File: config.mk
export PLATFORM = asap7
export DESIGN_NAME = toggle_rate_meter
export DESIGN_NICKNAME = d
export VERILOG_FILES = /design/src/rtl/toggle_rate_meter_pkg.sv /design/src/rtl/toggle_rate_meter_sync.sv /design/src/rtl/toggle_rate_meter.sv
export SDC_FILE = /design/constraint.sdc
export NUM_CORES = 1
export LEC_CHECK = 0
export CAP_MARGIN = 25
export CELL_PAD_IN_SITES_DETAIL_PLACEMENT = 1
export CELL_PAD_IN_SITES_GLOBAL_PLACEMENT = 2
export CORE_MARGIN = 3
export CORE_UTILIZATION = 41
export CORNER = WC
export CTS_CLUSTER_DIAMETER = 5
export DETAILED_ROUTE_END_ITERATION = 12
export DONT_BUFFER_PORTS = 1
export PLACE_DENSITY_LB_ADDON = 0.1
export SYNTH_ARGS = -nofsm -noshare
export SYNTH_HDL_FRONTEND = slang
export SYNTH_SLANG_ARGS = --single-unit
File: constraint.sdc
# times in ps, capacitances in fF
create_clock -name clk -period 760 [get_ports clk]
set_input_delay 38 -clock clk [delete_from_list [all_inputs] [get_ports clk]]
set_output_delay 38 -clock clk [all_outputs]
set_load 5 [all_outputs]
File: src/rtl/toggle_rate_meter_pkg.sv
// Shared FSM state type and sizing helpers for toggle_rate_meter.
// Optional feature macro used by the top level: TOGGLE_METER_STUCK_DET_EN.
package toggle_rate_meter_pkg;

    typedef enum logic [1:0] {
        IDLE    = 2'd0,
        ARM     = 2'd1,
        MEASURE = 2'd2,
        REPORT  = 2'd3
    } state_t;

    // Wide enough to count up to SYNC_STAGES (max 4) while arming.
    localparam int ARM_CNT_W = 3;

    function automatic int win_cnt_w(input int window);
        return $clog2(window);
    endfunction

endpackage

File: src/rtl/toggle_rate_meter_sync.sv
// Input synchronizer for the asynchronous toggle line plus a history flop;
// any change of the synchronized level is reported as a one-cycle edge.
module toggle_sync
    import toggle_rate_meter_pkg::*;
#(
    parameter int SYNC_STAGES = 2
) (
    input  logic clk,
    input  logic rst,
    input  logic tog_in,
    output logic sync_out,
    output logic edge_pulse
);

    logic [SYNC_STAGES-1:0] sync_q;
    logic                   hist_q;

    always_ff @(posedge clk) begin
        if (rst) begin
            sync_q <= '0;
            hist_q <= 1'b0;
        end else begin
            sync_q <= {sync_q[SYNC_STAGES-2:0], tog_in};
            hist_q <= sync_q[SYNC_STAGES-1];
        end
    end

    assign sync_out   = sync_q[SYNC_STAGES-1];
    assign edge_pulse = sync_out ^ hist_q;

endmodule

File: src/rtl/toggle_rate_meter.sv
// Counts both edges of a synchronized toggle line over a fixed gate window.
// Define TOGGLE_METER_STUCK_DET_EN to add the stuck_o / stuck_level_o outputs.
module toggle_rate_meter
    import toggle_rate_meter_pkg::*;
#(
    parameter int SYNC_STAGES = 2,
    parameter int WINDOW      = 1024,
    parameter int CNT_W       = 16
) (
    input  logic             clk,
    input  logic             rst,
    input  logic             tog_in,
    input  logic             enable,
    output logic [CNT_W-1:0] count_o,
    output logic             valid_o,
    output logic             busy_o,
    output logic             sat_o
`ifdef TOGGLE_METER_STUCK_DET_EN
    ,
    output logic             stuck_o,
    output logic             stuck_level_o
`endif
);

    localparam int                   WIN_W    = win_cnt_w(WINDOW);
    localparam logic [WIN_W-1:0]     WIN_LAST = WIN_W'(WINDOW - 1);
    localparam logic [ARM_CNT_W-1:0] ARM_LAST = ARM_CNT_W'(SYNC_STAGES);
    localparam logic [CNT_W-1:0]     CNT_MAX  = '1;

    state_t               state, state_nxt;
    logic [ARM_CNT_W-1:0] arm_cnt;
    logic [WIN_W-1:0]     win_cnt;
    logic [CNT_W-1:0]     edge_cnt;
    logic                 sat_flag;
    logic [CNT_W:0]       acc;
    logic                 sat_nxt;
    logic                 sync_out;
    logic                 edge_pulse;

    // Returns {reached_max, next_count}; the count sticks at its maximum.
    function automatic logic [CNT_W:0] sat_inc(input logic [CNT_W-1:0] cnt,
                                                input logic             inc);
        logic [CNT_W-1:0] nxt;
        nxt = (inc && (cnt != CNT_MAX)) ? cnt + CNT_W'(1) : cnt;
        return {(nxt == CNT_MAX), nxt};
    endfunction

    toggle_sync #(.SYNC_STAGES(SYNC_STAGES)) u_sync (
        .clk        (clk),
        .rst        (rst),
        .tog_in     (tog_in),
        .sync_out   (sync_out),
        .edge_pulse (edge_pulse)
    );

    assign acc     = sat_inc(edge_cnt, edge_pulse);
    assign sat_nxt = sat_flag | acc[CNT_W];
    assign busy_o  = (state == ARM) || (state == MEASURE);

    always_ff @(posedge clk) begin
        if (rst) state <= IDLE;
        else     state <= state_nxt;
    end

    always_comb begin
        state_nxt = state;
        case (state)
            IDLE:    if (enable) state_nxt = ARM;
            ARM:     if (arm_cnt == ARM_LAST) state_nxt = MEASURE;
            MEASURE: if (win_cnt == WIN_LAST) state_nxt = REPORT;
            REPORT:  state_nxt = enable ? MEASURE : IDLE;
            default: state_nxt = IDLE;
        endcase
    end

    // Results are registered on the last MEASURE cycle so they are visible
    // during REPORT, including any edge that lands in that final cycle.
    always_ff @(posedge clk) begin
        if (rst) begin
            arm_cnt  <= '0;
            win_cnt  <= '0;
            edge_cnt <= '0;
            sat_flag <= 1'b0;
            count_o  <= '0;
            valid_o  <= 1'b0;
            sat_o    <= 1'b0;
`ifdef TOGGLE_METER_STUCK_DET_EN
            stuck_o       <= 1'b0;
            stuck_level_o <= 1'b0;
`endif
        end else begin
            valid_o <= 1'b0;
            case (state)
                IDLE: arm_cnt <= '0;
                ARM: begin
                    arm_cnt  <= arm_cnt + ARM_CNT_W'(1);
                    win_cnt  <= '0;
                    edge_cnt <= '0;
                    sat_flag <= 1'b0;
                end
                MEASURE: begin
                    win_cnt  <= win_cnt + WIN_W'(1);
                    edge_cnt <= acc[CNT_W-1:0];
                    sat_flag <= sat_nxt;
                    if (win_cnt == WIN_LAST) begin
                        valid_o <= 1'b1;
                        count_o <= acc[CNT_W-1:0];
                        sat_o   <= sat_nxt;
`ifdef TOGGLE_METER_STUCK_DET_EN
                        stuck_o       <= (acc[CNT_W-1:0] == '0);
                        stuck_level_o <= sync_out;
`endif
                    end
                end
                REPORT: begin
                    arm_cnt  <= '0;
                    win_cnt  <= '0;
                    edge_cnt <= '0;
                    sat_flag <= 1'b0;
                end
                default: arm_cnt <= '0;
            endcase
        end
    end

endmodule

Word level (Yosys, flattened, before mapping)

Index checks and enable logic that the tools add are counted.

Flip-flop bits (word level): 53
Output and inout bits: 19

Add/subtract/negate cells: 3
Equal/unequal tests: 10
Mux-type cells: 11
Bitwise operators: 3
Reductions and logical operators: 10

Operators by type and width:

| cell                    | count |
|---|---|
| $pmux W16 S2            | 1 |
| $pmux W10 S2            | 1 |
| $add A16 B1 Y16 const B | 1 |
| $eq A16 B16 Y1 const B  | 1 |
| $mux W16                | 1 |
| $ne A16 B16 Y1 const B  | 1 |
| $add A10 B1 Y10 const B | 1 |
| $eq A10 B10 Y1 const B  | 1 |
| $mux W2                 | 4 |
| $pmux W2 S4             | 1 |
| $pmux W3 S2             | 1 |
| $reduce_or A2 Y1        | 3 |
| $eq A2 B2 Y1 const B    | 2 |
| $ne A2 B1 Y1 const B    | 2 |
| $reduce_bool A2 Y1      | 2 |
| $add A3 B1 Y3 const B   | 1 |
| $eq A3 B2 Y1 const B    | 1 |
| $reduce_and A3 Y1       | 1 |
| $eq A2 B1 Y1 const B    | 1 |
| $logic_not A2 Y1        | 1 |
| $ne A2 B2 Y1 const B    | 1 |
| $pmux W1 S2             | 1 |
| $reduce_and A2 Y1       | 1 |
| $logic_and A1 B1 Y1     | 1 |
| other kinds (5)         | 5 |

Longest topological paths before layout

Gate-level depths: netlist of the first run.

Depth in word-level cells: 6
Depth in mapped cells: 9

By module

From an unflattened synthesis of the first run, not the netlist that was laid out.

Cells, all modules: 275
Area total of the unflattened synthesis: 37.398 µm²

Modules (own cells, without submodules):

| module            | times used | cells each | area each (µm²) | sequential area each (µm²) |
|---|---|---|---|---|
| toggle_rate_meter | 1          | 266        | 35.998          | 14.580 |
| toggle_sync       | 1          | 9          | 1.400           | 0.875 |

Worst setup path before layout of the first run

Ideal clock, no wire load.

Path type: register -> register
From: register state[1]
To: register count_o[2]
Arrival: 564.8 ps
Setup slack: 187.0 ps
Stages on the path, launching flop included: 10
Path buffers: 3
Clock period less this slack: 573.0 ps
Cell sequence: DFFHQNx1 -> BUFx3 -> OR4x1 -> OR4x1 -> OR4x1 -> OR3x1 -> BUFx6f -> OR2x2 -> OA211x2 -> BUFx3

Word-level cells in the longest chain between the ends: 2

RTL lines:

| what                        | RTL line                 | source |
|---|---|---|
| start, declared             | toggle_rate_meter.sv:30  | `state_t state, state_nxt;` |
| start signal, assigned      | toggle_rate_meter.sv:62  | `else state <= state_nxt;` |
| $eq A2 B2 Y1                | toggle_rate_meter.sv:93  | `case (state)` |
| $reduce_and A2 Y1 (no line) | -                        |  |
| end signal, assigned        | toggle_rate_meter.sv:107 | `count_o <= acc[CNT_W-1:0];` |
| end, declared               | toggle_rate_meter.sv:14  | `output logic [CNT_W-1:0] count_o,` |

No other way between the ends.
A chain may end at the register's enable or synchronous reset.

Final worst setup path of the first run

From: register win_cnt[0]
To: register count_o[0]

Word-level cells in the longest chain between the ends: 2

RTL lines:

| what                        | RTL line                 | source |
|---|---|---|
| start, declared             | toggle_rate_meter.sv:32  | `logic [WIN_W-1:0] win_cnt;` |
| start signal, assigned      | toggle_rate_meter.sv:102 | `win_cnt <= win_cnt + WIN_W'(1);` |
| $eq A10 B10 Y1              | toggle_rate_meter.sv:105 | `if (win_cnt == WIN_LAST) begin` |
| $reduce_and A2 Y1 (no line) | -                        |  |

No other way between the ends.

==> results of run 1 <==
## stage by stage
step / std cells / hold slack (ps) / util
global route: 375 / 7.514 / 0.4397
finish: 375 / 12.15 / 0.4397
floorplan: 321 / 30.76 / -
CTS: 375 / 11.12 / 0.4397
global placement: 360 / 31.50 / 0.4265
detailed placement: 360 / 31.95 / 0.4265
## cell type report
| class | instances | area share |
|---|---|---|
| Multi-Input combinational cell | 200 | 0.5005 |
| Sequential cell | 53 | 0.3784 |
| Tap cell | 70 | 0.04998 |
| Inverter | 35 | 0.03749 |
| Timing Repair Buffer | 11 | 0.01964 |
| Clock buffer | 6 | 0.01392 |
## cell usage after synthesis (11+ instances only)
library cell           n
AND2x2_ASAP7_75t_R    19
AND3x1_ASAP7_75t_R    20
BUFx2_ASAP7_75t_R     22
DFFHQNx1_ASAP7_75t_R  53
INVx1_ASAP7_75t_R     35
NAND2x1_ASAP7_75t_R   25
NOR2x1_ASAP7_75t_R    13
OA211x2_ASAP7_75t_R   22
OAI21x1_ASAP7_75t_R   13
OR2x2_ASAP7_75t_R     18
OR3x1_ASAP7_75t_R     16
OR4x1_ASAP7_75t_R     11
## final timing paths
path / startpoint / endpoint / slack [ps] / depth (start not counted)
hold / removal: enable / state[1] / 12 / 3
setup reg to reg: win_cnt[0] / count_o[0] / 125 / 7
hold reg to reg: u_sync.sync_q[0] / u_sync.sync_q[1] / 71 / 1
setup / recovery: win_cnt[0] / count_o[0] / 125 / 7
## kinds of logic after synthesis
logic type      after synthesis  share of synthesized area
buf+inv                      68                     0.1037
xor+xnor                     16                    0.06407
simple gates                130                     0.2949
flops                        53                     0.3859
compound gates               54                     0.1514
## registers in the layout, indices dropped and copies added, names as in the netlist
signal	count
arm_cnt	3
count_o	16
edge_cnt	16
sat_flag	1
sat_o	1
state	2
u_sync.hist_q	1
u_sync.sync_q	2
valid_o	1
win_cnt	10
## power by group through the flow
stage / Sequential (µW) / Combinational [µW] / Clock, µW
after floorplan: 70.0 / 9.99 / 0
after global placement: 70.5 / 9.62 / 0
after detailed placement: 70.5 / 9.61 / 0
after CTS: 67.8 / 10.3 / 30.0
after global routing: 68.0 / 10.8 / 31.9
final: 67.8 / 10.2 / 29.1
## repair_timing
| item | 4_1_cts | 5_1_grt |
|---|---|---|
| gates resized for setup | 0 | 0 |
| hold endpoints to repair | 6 | 0 |
| hold buffers | 9 | 0 |
## worst min-delay path: cells and delay by family
kind	cells	cell delay [ps]
AND/OR/NAND/NOR	2	70
buffers and inverters	1	24
## layer usage
metal	part of all wire	wire (µm)
M6	0	0
M3	0.47	360
M7	0	0
M2	0.44	337
M5	0.025	19
M4	0.057	43
==> results.md, run 1 <==
Clock network:
- The tree built by TritonCTS fans out to 53 sinks.
- In this run the post-CTS setup repair buffer count came out at 0.
- The clock insertion delay at the later pin of the skew report is 88 ps.
- TritonCTS created 5 clock buffers.
- The clock tree from TritonCTS is done.
- Clock-pin slew was measured on the worst setup and hold paths at 71 ps.
- The clock passes through at most 2 buffers.
- The clock root buffer is BUFx2_ASAP7_75t_R.
- CTS built an H-tree with a depth of 2.

Global routing:
- Entering global routing, the biggest net connects 28 pins.
- The busiest layer in global routing is M2.
- The global-route wire length before repair is 1174 µm.
- For this run, global-route usage on M4 was measured as 0.01335.
- The M3 layer usage reported by global route is 0.07301.
- The number of global-route vias before repair is 2351.
- After global routing the overflow that remains totals 0.
- The global-route track usage on M2 is 0.08010.
- The overall fraction of global-route tracks in use is 0.03607.

Power:
- The share of total power dissipated in the clock network is 0.272.
- The analysis attributes to net switching a power of approximately 27 µW.
- In this run the static leakage power is 0.5271 µW.
- Internal power comes to 79.42 µW.
- The net switching fraction of the power is 0.2535.
- The fraction of power consumed by combinational cells is 0.095.
- The power per standard cell area is 2622 nW/µm².
- The share of total power dissipated in sequential elements is 0.633.
- The worst IR drop on VDD is roughly 0.82 mV.
- The completed layout was analyzed and its total power is 107.1 µW.

Worst setup path:
- STA classifies the critical path endpoint as a flip-flop.
- Of all nets on the critical path, the largest fanout is 21.
- The classification of the worst setup path is reg2reg.
- At the worst endpoint, the required time is between 800 and 900 ps.
- On the critical path the largest part of the delay comes from simple AND/OR/NAND/NOR gates.
- The worst setup path is launched from a flip-flop.
- The highest-delay cell along the critical path is OR3x1_ASAP7_75t_R.
- The arrival time of the worst setup path is 703 ps.
- Traced cell by cell, the critical path runs through OR4x1 -> OR4x1 -> OR4x1 -> OR3x1 -> OR3x1 -> OA21x2 -> NOR2x1.
- The number of buffers and inverters on the critical path is 0.
- The peak per-stage delay on the critical path is around 120 ps.
- By instance count, the cell type seen most on the critical path is OR4x1_ASAP7_75t_R.

STA:
- The count of endpoints failing setup in the final report is 0.
- The worst path meets setup with 124.7 ps of slack.
- The worst clock skew on the final layout is around 9.9 ps.
- Based on the critical path, the design can be clocked at up to 1.574 GHz.
- The relative slew slack is 0.2817.
- Adding up every negative setup slack in the final design gives 0 ps.
- The worst path needs between 600 and 700 ps of the cycle, external delays included.
- The share of the cycle needed by the critical path after routing is 0.8360.
- Setup repair after global routing left no endpoint under its margin.
- The max-slew violation total from the final report is 0.
- The transition time of the tightest slew-check pin is roughly 230 ps.
- The number of endpoints with negative hold slack in the final report is 0.

Die:
- The placeable core region is about 93 µm².
- The number of standard-cell rows in the floorplan is 35.
- The die footprint is approximately 250 µm².
- The die is 15.88 µm wide.
- 23 I/O pins were placed.
- In this run the vertical extent of the chip is between 15 and 20 µm.
- For this configuration, the core starts out at a cell density of 0.4312.

Routing:
- The first-iteration detailed-routing DRC count is 78.
- The routed design has 760 µm of wire.
- Dividing the detail-routed wire length by the instance count gives 2.027 µm.
- The number of nets with antenna violations after routing is 0.
- After detailed routing, the number of remaining DRC violations is 0.
- Before antenna repair, the detailed router went through 3 iterations.
- The ratio of routed vias to standard cells is roughly 6.6.
- The detailed router placed 2467 vias in this run.

Logic synthesis:
- Ranked by total cell area, the synthesized netlist is headed by DFFHQNx1_ASAP7_75t_R (39%), OA211x2_ASAP7_75t_R (6.4%), NAND2x1_ASAP7_75t_R (5.5%), AND3x1_ASAP7_75t_R (4.4%), AND2x2_ASAP7_75t_R (4.1%).
- The average cell area after synthesis is roughly 0.12 µm².
- In this run the cell area of the synthesized design comes to 40.05 µm².
- The async set-reset flop share out of synthesis is 0.
- The post-synthesis register bit count is between 50 and 60.
- The most used flip-flop cell after synthesis is DFFHQNx1_ASAP7_75t_R.
- After synthesis, the netlist uses 25 different library cells.
- The number of nets handed over by synthesis was 325.
- The synthesized design spends more area on one cell type than any other, namely DFFHQNx1_ASAP7_75t_R.
- The yosys synthesis warning count is 1.
- The share of synthesized area in the top cell type comes to 0.3859.
- The number of cells produced by synthesis is 321.
- The proportion of synthesized chip area in sequential cells is 0.3859.

Placement:
- The congestion estimate from routability-driven global placement came to 0.5394.
- At the placement stage, the worst setup path has a slack of 133.4 ps.
- The post-place instance area is 39.61 µm².
- Buffers placed on the I/O ports in this run total 0.
- The placed wire-length estimate after detailed placement is 551.5 µm.

Finish:
- In the final design database the tool counted 310 nets.
- The layout cell share with drive strength beyond 1 is 0.3213.
- 0 antenna diodes ended up in the layout.
- Summing all multi-input logic gate instances after layout gives 20.44 µm².
- The number of fillers in the final layout is around 590.
- In the layout the commonest cells are DFFHQNx1_ASAP7_75t_R (53), INVx1_ASAP7_75t_R (35), NAND2x1_ASAP7_75t_R (25).
- The finished layout cell area is 40.84 µm².
- Leaving out fill and tap cells, the most frequent cell in the layout is DFFHQNx1_ASAP7_75t_R.
- From synthesis to final layout, the design area changed by 1.966%.
- Across the whole layout, storage elements account for 15.45 µm².

Flow run:
- Max-cap violations in this run came to 0.

Worst hold path:
- The worst min-delay path class is in2reg.

Status:
- The flow ran to the end, and the final reports show no timing, DRC or antenna violations.
Power figures use the tool's default switching activity.
==> inputs of run 2 (changes only) <==
--- a/config.mk
+++ b/config.mk
@@ -5,6 +5,7 @@
 export SDC_FILE = /design/constraint.sdc
 export NUM_CORES = 1
 export LEC_CHECK = 0
+export ABC_AREA = 1
 export CAP_MARGIN = 25
 export CELL_PAD_IN_SITES_DETAIL_PLACEMENT = 1
 export CELL_PAD_IN_SITES_GLOBAL_PLACEMENT = 2
==> constraint.sdc (replaced) <==
# times in ps, capacitances in fF
create_clock -name clk -period 640 [get_ports clk]
set_input_delay 32 -clock clk [delete_from_list [all_inputs] [get_ports clk]]
set_output_delay 32 -clock clk [all_outputs]
set_load 5 [all_outputs]
==> results.md, run 2 <==
Status:
- The flow ran to the end, and the final reports show no timing, DRC or antenna violations.

Worst setup path:
- On the critical path the largest part of the delay comes from simple AND/OR/NAND/NOR gates.
- The largest individual stage delay along the critical path comes from the cell DFFHQNx1_ASAP7_75t_R.
- In this design, the critical path's most frequently occurring cell is NAND2x1_ASAP7_75t_R.
- The classification of the worst setup path is reg2reg.
- The biggest fanout along the worst timing path is 7.
- The worst setup path is launched from a flip-flop.
- The signal on the critical path passes through NOR2x2 -> NAND2x2 -> NOR2x2 -> AOI21x1 -> INVx2 -> NAND2x1 -> NAND2x2 -> NOR2x1 -> NAND2x1 -> NOR2x1 -> NAND2x1 -> AOI21x1.
- The worst path required time is 711 ps.
- The largest single stage delay on the critical path is 126 ps.
- The number of buffers and inverters on the critical path is 1.
- The arrival time of the worst setup path is 642 ps.
- The type of element capturing the critical path is a flip-flop.

STA:
- Setup violations remaining at the end of the flow were counted as 0.
- Setup repair after global routing left no endpoint under its margin.
- The time the worst path needs with I/O delays and setup is 571.1 ps.
- Derived from the worst setup path, the maximum achievable clock frequency is 1.751 GHz.
- Setup total negative slack on the finished layout was measured at 0 ps.
- The relative slew slack is 0.3572.
- The max-slew violation total from the final report is 0.
- Dividing the final minimum period by the clock period gives 0.8923.
- The number of endpoints with negative hold slack in the final report is 0.
- For the pin with the worst max-slew slack, the measured transition is 205.7 ps.
- The worst clock skew on the final layout is roughly 13 ps.

Finish:
- The filler cells instantiated in the layout total roughly 720.
- In the layout the commonest cells are NOR2x1_ASAP7_75t_R (56), INVx1_ASAP7_75t_R (55), DFFHQNx1_ASAP7_75t_R (53).
- The library cell used most frequently in the layout, excluding fill and tap cells, is NOR2x1_ASAP7_75t_R.
- The number of antenna diodes in the final layout is 0.
- At the end of the flow, the number of nets in the layout was between 300 and 400.
- The area growth from synthesis to layout is 6.179%.
- The layout cell share with drive strength beyond 1 is 0.2000.
- The finished layout holds between 400 and 500 standard cells, fillers aside.
- In the final layout, the registers with the most flip-flops are count_o (16), edge_cnt (16), win_cnt (10).

Clock network:
- Once the clock tree was built, the setup fixing pass inserted 0 buffers.
- The number of H-tree levels is 2.
- Clock-pin slew was measured on the worst setup and hold paths at 82 ps.
- The largest buffer count on any clock path is 2.
- The clock root buffer is BUFx2_ASAP7_75t_R.
- The tree built by TritonCTS fans out to 53 sinks.
- TritonCTS built the clock tree.
- The clock insertion delay at the later pin of the skew report is 92 ps.
- The number of buffers inserted during clock tree synthesis is 5.

Global routing:
- The overall fraction of global-route tracks in use is 0.04087.
- The first global-routing pass estimated 1419 µm of wire.
- The number of global-route vias before repair is about 2700.
- The final global-route overflow total is 0.
- Entering global routing, the biggest net connects 25 pins.

Routing:
- In the routed design, unresolved DRC markers number 0.
- The M4 routed wirelength is 40 µm.
- The count of TritonRoute iterations in the first routing pass is 2.
- After detailed routing, no signal wire sits above M5.
- For this block, the via count after detailed routing is 2868.
- The number of nets with antenna violations after routing is 0.
- Using the TritonRoute via totals, the vias-per-cell ratio works out to 6.317.
- The average routed wire per standard cell is 2.000 µm.
- The M2 wire length is roughly 450 µm.
- The wire length on M3 is 396 µm.
- The final routed wirelength across all metal layers is 908 µm.
- The first-iteration detailed-routing DRC count is 51.

Die:
- The die outline height is 16.48 µm.
- From left edge to right edge, the die measures 16.48 µm.
- The region available for standard cell placement spans ~100 µm².
- The number of standard-cell rows in the floorplan is 37.
- The die covers 271.7 µm².
- The initial utilization of the core area, before any placement, comes to 0.4329.
- During I/O placement, the number of pins put on the boundary was 23.

Logic synthesis:
- The flip-flop cell with the highest count after synthesis is DFFHQNx1_ASAP7_75t_R.
- Of all flip-flops after synthesis, the portion carrying an async set or reset was 0.
- The dominant cell by count in the synthesized netlist is NOR2x1_ASAP7_75t_R.
- After synthesis the netlist holds a flip-flop and latch count of between 50 and 60.
- For this run, the number of Yosys warnings is 1.
- The average cell area after synthesis is between 0.1 and 0.15 µm².
- By area the synthesized netlist is led by DFFHQNx1_ASAP7_75t_R (34%), NOR2x1_ASAP7_75t_R (11%), NAND2x1_ASAP7_75t_R (8.5%), INVx1_ASAP7_75t_R (5.3%), AND2x2_ASAP7_75t_R (4.9%).
- In this run the cell area of the synthesized design comes to 45.07 µm².
- The number of nets in the synthesized netlist is 382.
- By count the netlist is led by NOR2x1_ASAP7_75t_R (56), INVx1_ASAP7_75t_R (55), DFFHQNx1_ASAP7_75t_R (53).
- The library cell occupying the most area in the post-synthesis netlist is DFFHQNx1_ASAP7_75t_R.
- The number of cells produced by synthesis is 378.
- The number of distinct library cells after synthesis is 28.
- The share of the Yosys chip area taken by registers is 0.3429.
- The share of the synthesized area in the top cell type is 0.3429.

Power:
- The static leakage is about 0.55 µW.
- For this design the ratio of total power to cell area is 3980 nW/µm².
- IR analysis of the VDD net gives a maximum drop of 1.444 mV.

Placement:
- The routability congestion estimate from global placement is 0.5400.
- After legalization and detailed placement, the total HPWL measured 699.2 µm.
- The number of placed instances, taps included, is between 400 and 500.
- During placement, the flow inserted port buffers numbering 0.

Flow run:
- Max-cap violations in this run came to 0.

Worst hold path:
- The worst min-delay path class is in2reg.
[run 2: cell count changes after synthesis, moves of 7 or more]
cell / previous run / this run
NOR2x1_ASAP7_75t_R: 13 / 56
INVx1_ASAP7_75t_R: 35 / 55
OA211x2_ASAP7_75t_R: 22 / 2
NAND2x1_ASAP7_75t_R: 25 / 44
AOI21x1_ASAP7_75t_R: 2 / 18
OR2x2_ASAP7_75t_R: 18 / 2
AO21x1_ASAP7_75t_R: 7 / 18
OR4x1_ASAP7_75t_R: 11 / 0
AND3x1_ASAP7_75t_R: 20 / 11
BUFx3_ASAP7_75t_R: 10 / 1
OR3x1_ASAP7_75t_R: 16 / 7
AOI211x1_ASAP7_75t_R: 0 / 7
[run 2: cell families after synthesis]
| logic type | after synthesis | share of synthesized area |
|---|---|---|
| simple gates | 160 | 0.3319 |
| compound gates | 78 | 0.1977 |
| buf+inv | 77 | 0.09188 |
| flops | 53 | 0.3429 |
| xor+xnor | 10 | 0.03559 |
[run 2: worst paths after layout]
path                            slack, ps    endpoint  cells after the start         from
worst max-delay path                   69       sat_o                     12  edge_cnt[0]
worst min-delay path                   25    state[1]                      4       enable
worst max register to register         69       sat_o                     12  edge_cnt[0]
worst min register to register         75  count_o[8]                      1   count_o[8]
[run 2: layer usage]
metal / GRT usage / up-vias
M1: - / 1186
M2: 0.1037 / 1589
M3: 0.07512 / 80
M4: 0.01080 / 13
M5: 0.007854 / 0
M6: 0 / 0
M7: 0 / -
[run 2: cell type report]
cell class | instances | area, µm² | share of cell area
flip-flops and latches | 53 | 15.45 | 0.3230
clock buffers | 8 | 1.210 | 0.02529
well taps | 74 | 2.158 | 0.04509
multi-input cells | 248 | 25.47 | 0.5323
inverters | 57 | 2.522 | 0.05271
repair buffers | 14 | 1.035 | 0.02163
[run 2: report_power, final]
part	internal, µW	switching [µW]
Sequential	83.2	4.40
Combinational	15.3	32.1
Clock	29.0	25.9
Total	127	62.4
[run 2: per-stage QoR]
stage	utilization	total power (µW)	setup slack (ps)	area, µm²	hold slack, ps
final	0.4596	190.4	68.90	47.85	24.72
after global routing	0.4596	197.0	37.88	47.85	16.53
after CTS	0.4582	192.0	66.70	47.71	1.123
after detailed placement	0.4417	137.8	82.00	45.99	32.21
after global placement	0.4417	138.1	90.97	45.99	31.33
after floorplan	-	132.8	141.0	45.07	42.95
[run 2: repair_timing]
item | 4_1_cts | 5_1_grt
hold buffers | 7 | 2
gates resized for setup | 0 | 0
endpoints found under the hold margin | 32 | 3
endpoints found under the setup margin | 0 | 0
[run 2: worst register-to-register path, delay by kind of cell (launching register included)]
family	cells	stage delay, ps
AND/OR/NAND/NOR	9	286
buffers and inverters	1	54
AO/OA/AOI/OAI	2	85
flip-flops	1	126
==> inputs of run 3 (changes only) <==
--- a/config.mk
+++ b/config.mk
@@ -10,8 +10,9 @@
 export CELL_PAD_IN_SITES_DETAIL_PLACEMENT = 1
 export CELL_PAD_IN_SITES_GLOBAL_PLACEMENT = 2
 export CORE_MARGIN = 3
-export CORE_UTILIZATION = 41
+export CORE_UTILIZATION = 42
 export CORNER = WC
+export CTS_BUF_LIST = BUFx4_ASAP7_75t_R BUFx8_ASAP7_75t_R
 export CTS_CLUSTER_DIAMETER = 5
 export DETAILED_ROUTE_END_ITERATION = 12
 export DONT_BUFFER_PORTS = 1
==> results.md, run 3 (synthesis results as in run 2) <==
STA:
- The relative slew slack is 0.5294.
- The count of endpoints failing setup in the final report is 0.
- In the finished design, the share of the clock period the worst path needs comes to 0.8262.
- The transition time of the tightest slew-check pin is 150.6 ps.
- Clock skew on the completed layout was measured at roughly 7.2 ps.
- Hold timing on the final database bottoms out at a slack of ~0.83 ps.
- Setup slack on the critical path of the routed design comes to about 110 ps.
- The sum of negative setup slack is 0 ps.
- Setup repair after global routing left no endpoint under its margin.
- The clock period could shrink to between 500 and 600 ps.
- The upper clock frequency limit is 1.891 GHz.
- The number of endpoints with negative hold slack in the final report came to 0.
- The max-slew violation total from the final report was 0.

Worst hold path:
- The worst hold path terminates at edge_cnt[1].
- Counting instances, the worst hold path has a depth of 3.
- In this run the worst hold path is classified as in2reg.
- The startpoint identified for the worst hold timing path is rst.

Finish:
- Fill cells in the final layout number 698.
- The count of non-filler cells in the finished layout is 451.
- The sequential cell area in the final layout is about 15 µm².
- Leaving out fill and tap cells, the most frequent cell in the layout is NOR2x1_ASAP7_75t_R.
- The relative area change from synthesis to final layout is 4.723%.
- In the final layout, the multi-input gates occupy 25.47 µm².
- The largest registers in the layout are count_o (16), edge_cnt (16), win_cnt (10).
- In the layout the commonest cells are NOR2x1_ASAP7_75t_R (56), INVx1_ASAP7_75t_R (55), DFFHQNx1_ASAP7_75t_R (53).
- At the end of the flow, the number of nets in the layout was 380.
- In the final layout, the share of cells above drive strength 1 is 0.1936.
- The count of inserted antenna diode cells is 0.

Clock network:
- The largest buffer count on any clock path is 2.
- The clock tree from TritonCTS is done.
- The clock insertion delay at the later pin of the skew report is 87 ps.
- The clock net in this run drives a total of 53 sinks.
- The number of buffers inserted during clock tree synthesis is 5.
- The H-tree was split into 2 levels.
- The clock root buffer is BUFx4_ASAP7_75t_R.
- Post-CTS repair changed the size of 0 cells.
- Clock-pin slew was measured on the worst setup and hold paths at 47 ps.

Worst setup path:
- The classification of the worst setup path is reg2reg.
- Across all register-to-register paths, the minimum setup slack is 111 ps.
- The reg-to-reg critical path endpoint is sat_flag.
- The worst path required time is 729 ps.
- The launching point of the worst reg2reg path is edge_cnt[0].
- The arrival time of the worst setup path is 618 ps.
- The worst setup path is launched from a flip-flop.
- The type of element capturing the critical path is a flip-flop.
- In this run the worst path has a maximum fanout of 7.
- The worst register-to-register path has a depth of 12.

Die:
- For this configuration, the core starts out at a cell density of 0.4374.
- The floorplan step set the die width to between 15 and 20 µm.
- The die is 16.36 µm tall.
- 23 I/O pins were placed.
- The region available for standard cell placement spans between 100 and 150 µm².
- The die footprint is 267.6 µm².
- The initialized floorplan defines 37 standard-cell rows.

Power:
- The internal portion of total power is 112.7 µW.
- Of the total power, the share spent switching nets is 0.3542.
- The power per standard cell area is 3715 nW/µm².
- Summed over all nets, the switching power comes to about 62 µW.
- The sequential share of power is 0.499.
- The worst-case IR drop observed on VDD is 1.398 mV.
- The static leakage is 0.5388 µW.
- The portion of total power attributed to the clock network is 0.228.
- The fraction of power consumed by combinational cells is 0.273.
- Power comes to between 150 and 200 µW.

Status:
- The flow ran to the end, and the final reports show no timing, DRC or antenna violations.

Global routing:
- The first global-routing pass estimated 1402 µm of wire.
- The largest net degree at the start of global routing is 25.
- The overall fraction of global-route tracks in use is 0.04110.
- The number of global-route vias before repair is between 2000 and 3000.
- For this run the aggregate overflow at the end of global routing stands at 0.

Placement:
- The number of cells in the design after placement is between 400 and 500.
- The setup slack after placement is 112.3 ps.
- The routability congestion estimate from global placement is 0.5254.
- In this run the tool buffered the top-level ports with 0 buffer cells.
- The placed wire-length estimate after detailed placement is around 700 µm.

Routing:
- The final routed wirelength across all metal layers is 890 µm.
- After the first detailed-routing iteration, the DRC count stood at 52.
- The count of TritonRoute iterations in the first routing pass is 4.
- The number of nets with antenna violations after routing is 0.
- Dividing the detail-routed wire length by the instance count gives 1.973 µm.
- The total DRC errors in the routed layout is 0.
- After detailed routing, the number of vias per cell comes to a little over 6.
- For this block, the via count after detailed routing is 2802.

Flow run:
- The max-capacitance violation count is 0.
[run 3: cell types whose count changed in the layout (fill, tap and decap cells not counted)]
| cell | previous run | this run |
|---|---|---|
| BUFx10_ASAP7_75t_R | 2 | 0 |
| BUFx4_ASAP7_75t_R | 0 | 6 |
| BUFx2_ASAP7_75t_R | 18 | 11 |
| INVx3_ASAP7_75t_R | 0 | 1 |
| BUFx3_ASAP7_75t_R | 1 | 0 |
| INVx5_ASAP7_75t_R | 0 | 1 |
| BUFx24_ASAP7_75t_R | 1 | 0 |
[run 3: worst max-delay path by stage]
stage / slack, ps / cells past startpoint / start / endpoint
2_1_floorplan: 141 / 12 / edge_cnt[0] / sat_flag
3_3_place_gp: 125 / 12 / edge_cnt[0] / sat_o
3_5_place_dp: 112 / 12 / edge_cnt[0] / sat_flag
4_1_cts: 109 / 12 / edge_cnt[0] / sat_flag
5_1_grt: 81 / 12 / edge_cnt[0] / sat_flag
6_report: 111 / 12 / edge_cnt[0] / sat_flag
[run 3: layout make-up]
cell class,count,share of cell area
well taps,74,0.04572
repair buffers,11,0.01699
multi-input cells,248,0.5397
inverters,57,0.05344
flip-flops and latches,53,0.3275
clock inverters,2,0.003707
clock buffers,6,0.01297
[run 3: timing repair]
item,CTS,global route
hold endpoints to repair,21,0
setup buffers,0,0
hold buffers,5,0
[run 3: power groups by stage]
stage | clock network [µW] | logic, µW | registers (µW)
after floorplan | 0 | 43.9 | 88.9
after detailed placement | 0 | 47.0 | 91.0
final | 39.9 | 47.9 | 87.6
after global routing | 43.7 | 50.4 | 88.0
after CTS | 41.1 | 48.2 | 87.6
after global placement | 0 | 46.8 | 91.0
[run 3: layer usage]
layer / vias to the layer above / GRT usage / wire length (µm)
M1: 1180 / - / -
M6: 0 / 0 / 0
M3: 76 / 0.07402 / 393
M4: 16 / 0.01231 / 53
M5: 0 / 0.01354 / 28
M2: 1530 / 0.1004 / 414
M7: - / 0 / 0
[run 3: stage by stage]
stage	utilization	instance area, µm²
finish	0.4580	47.20
global route	0.4580	47.20
CTS	0.4580	47.20
detailed placement	0.4469	46.04
global placement	0.4469	46.04
floorplan	-	45.07
[run 3: worst max-delay path, stage by stage (launching register included)]
cell	delay [ps]
DFFHQNx1_ASAP7_75t_R	117
NOR2x2_ASAP7_75t_R	50
NAND2x2_ASAP7_75t_R	53
NOR2x2_ASAP7_75t_R	37
AOI21x1_ASAP7_75t_R	34
BUFx2_ASAP7_75t_R	59
OAI21x1_ASAP7_75t_R	33
NAND2x2_ASAP7_75t_R	31
NOR2x1_ASAP7_75t_R	21
NAND2x1_ASAP7_75t_R	25
NOR2x1_ASAP7_75t_R	22
NAND2x1_ASAP7_75t_R	29
OAI21x1_ASAP7_75t_R	18
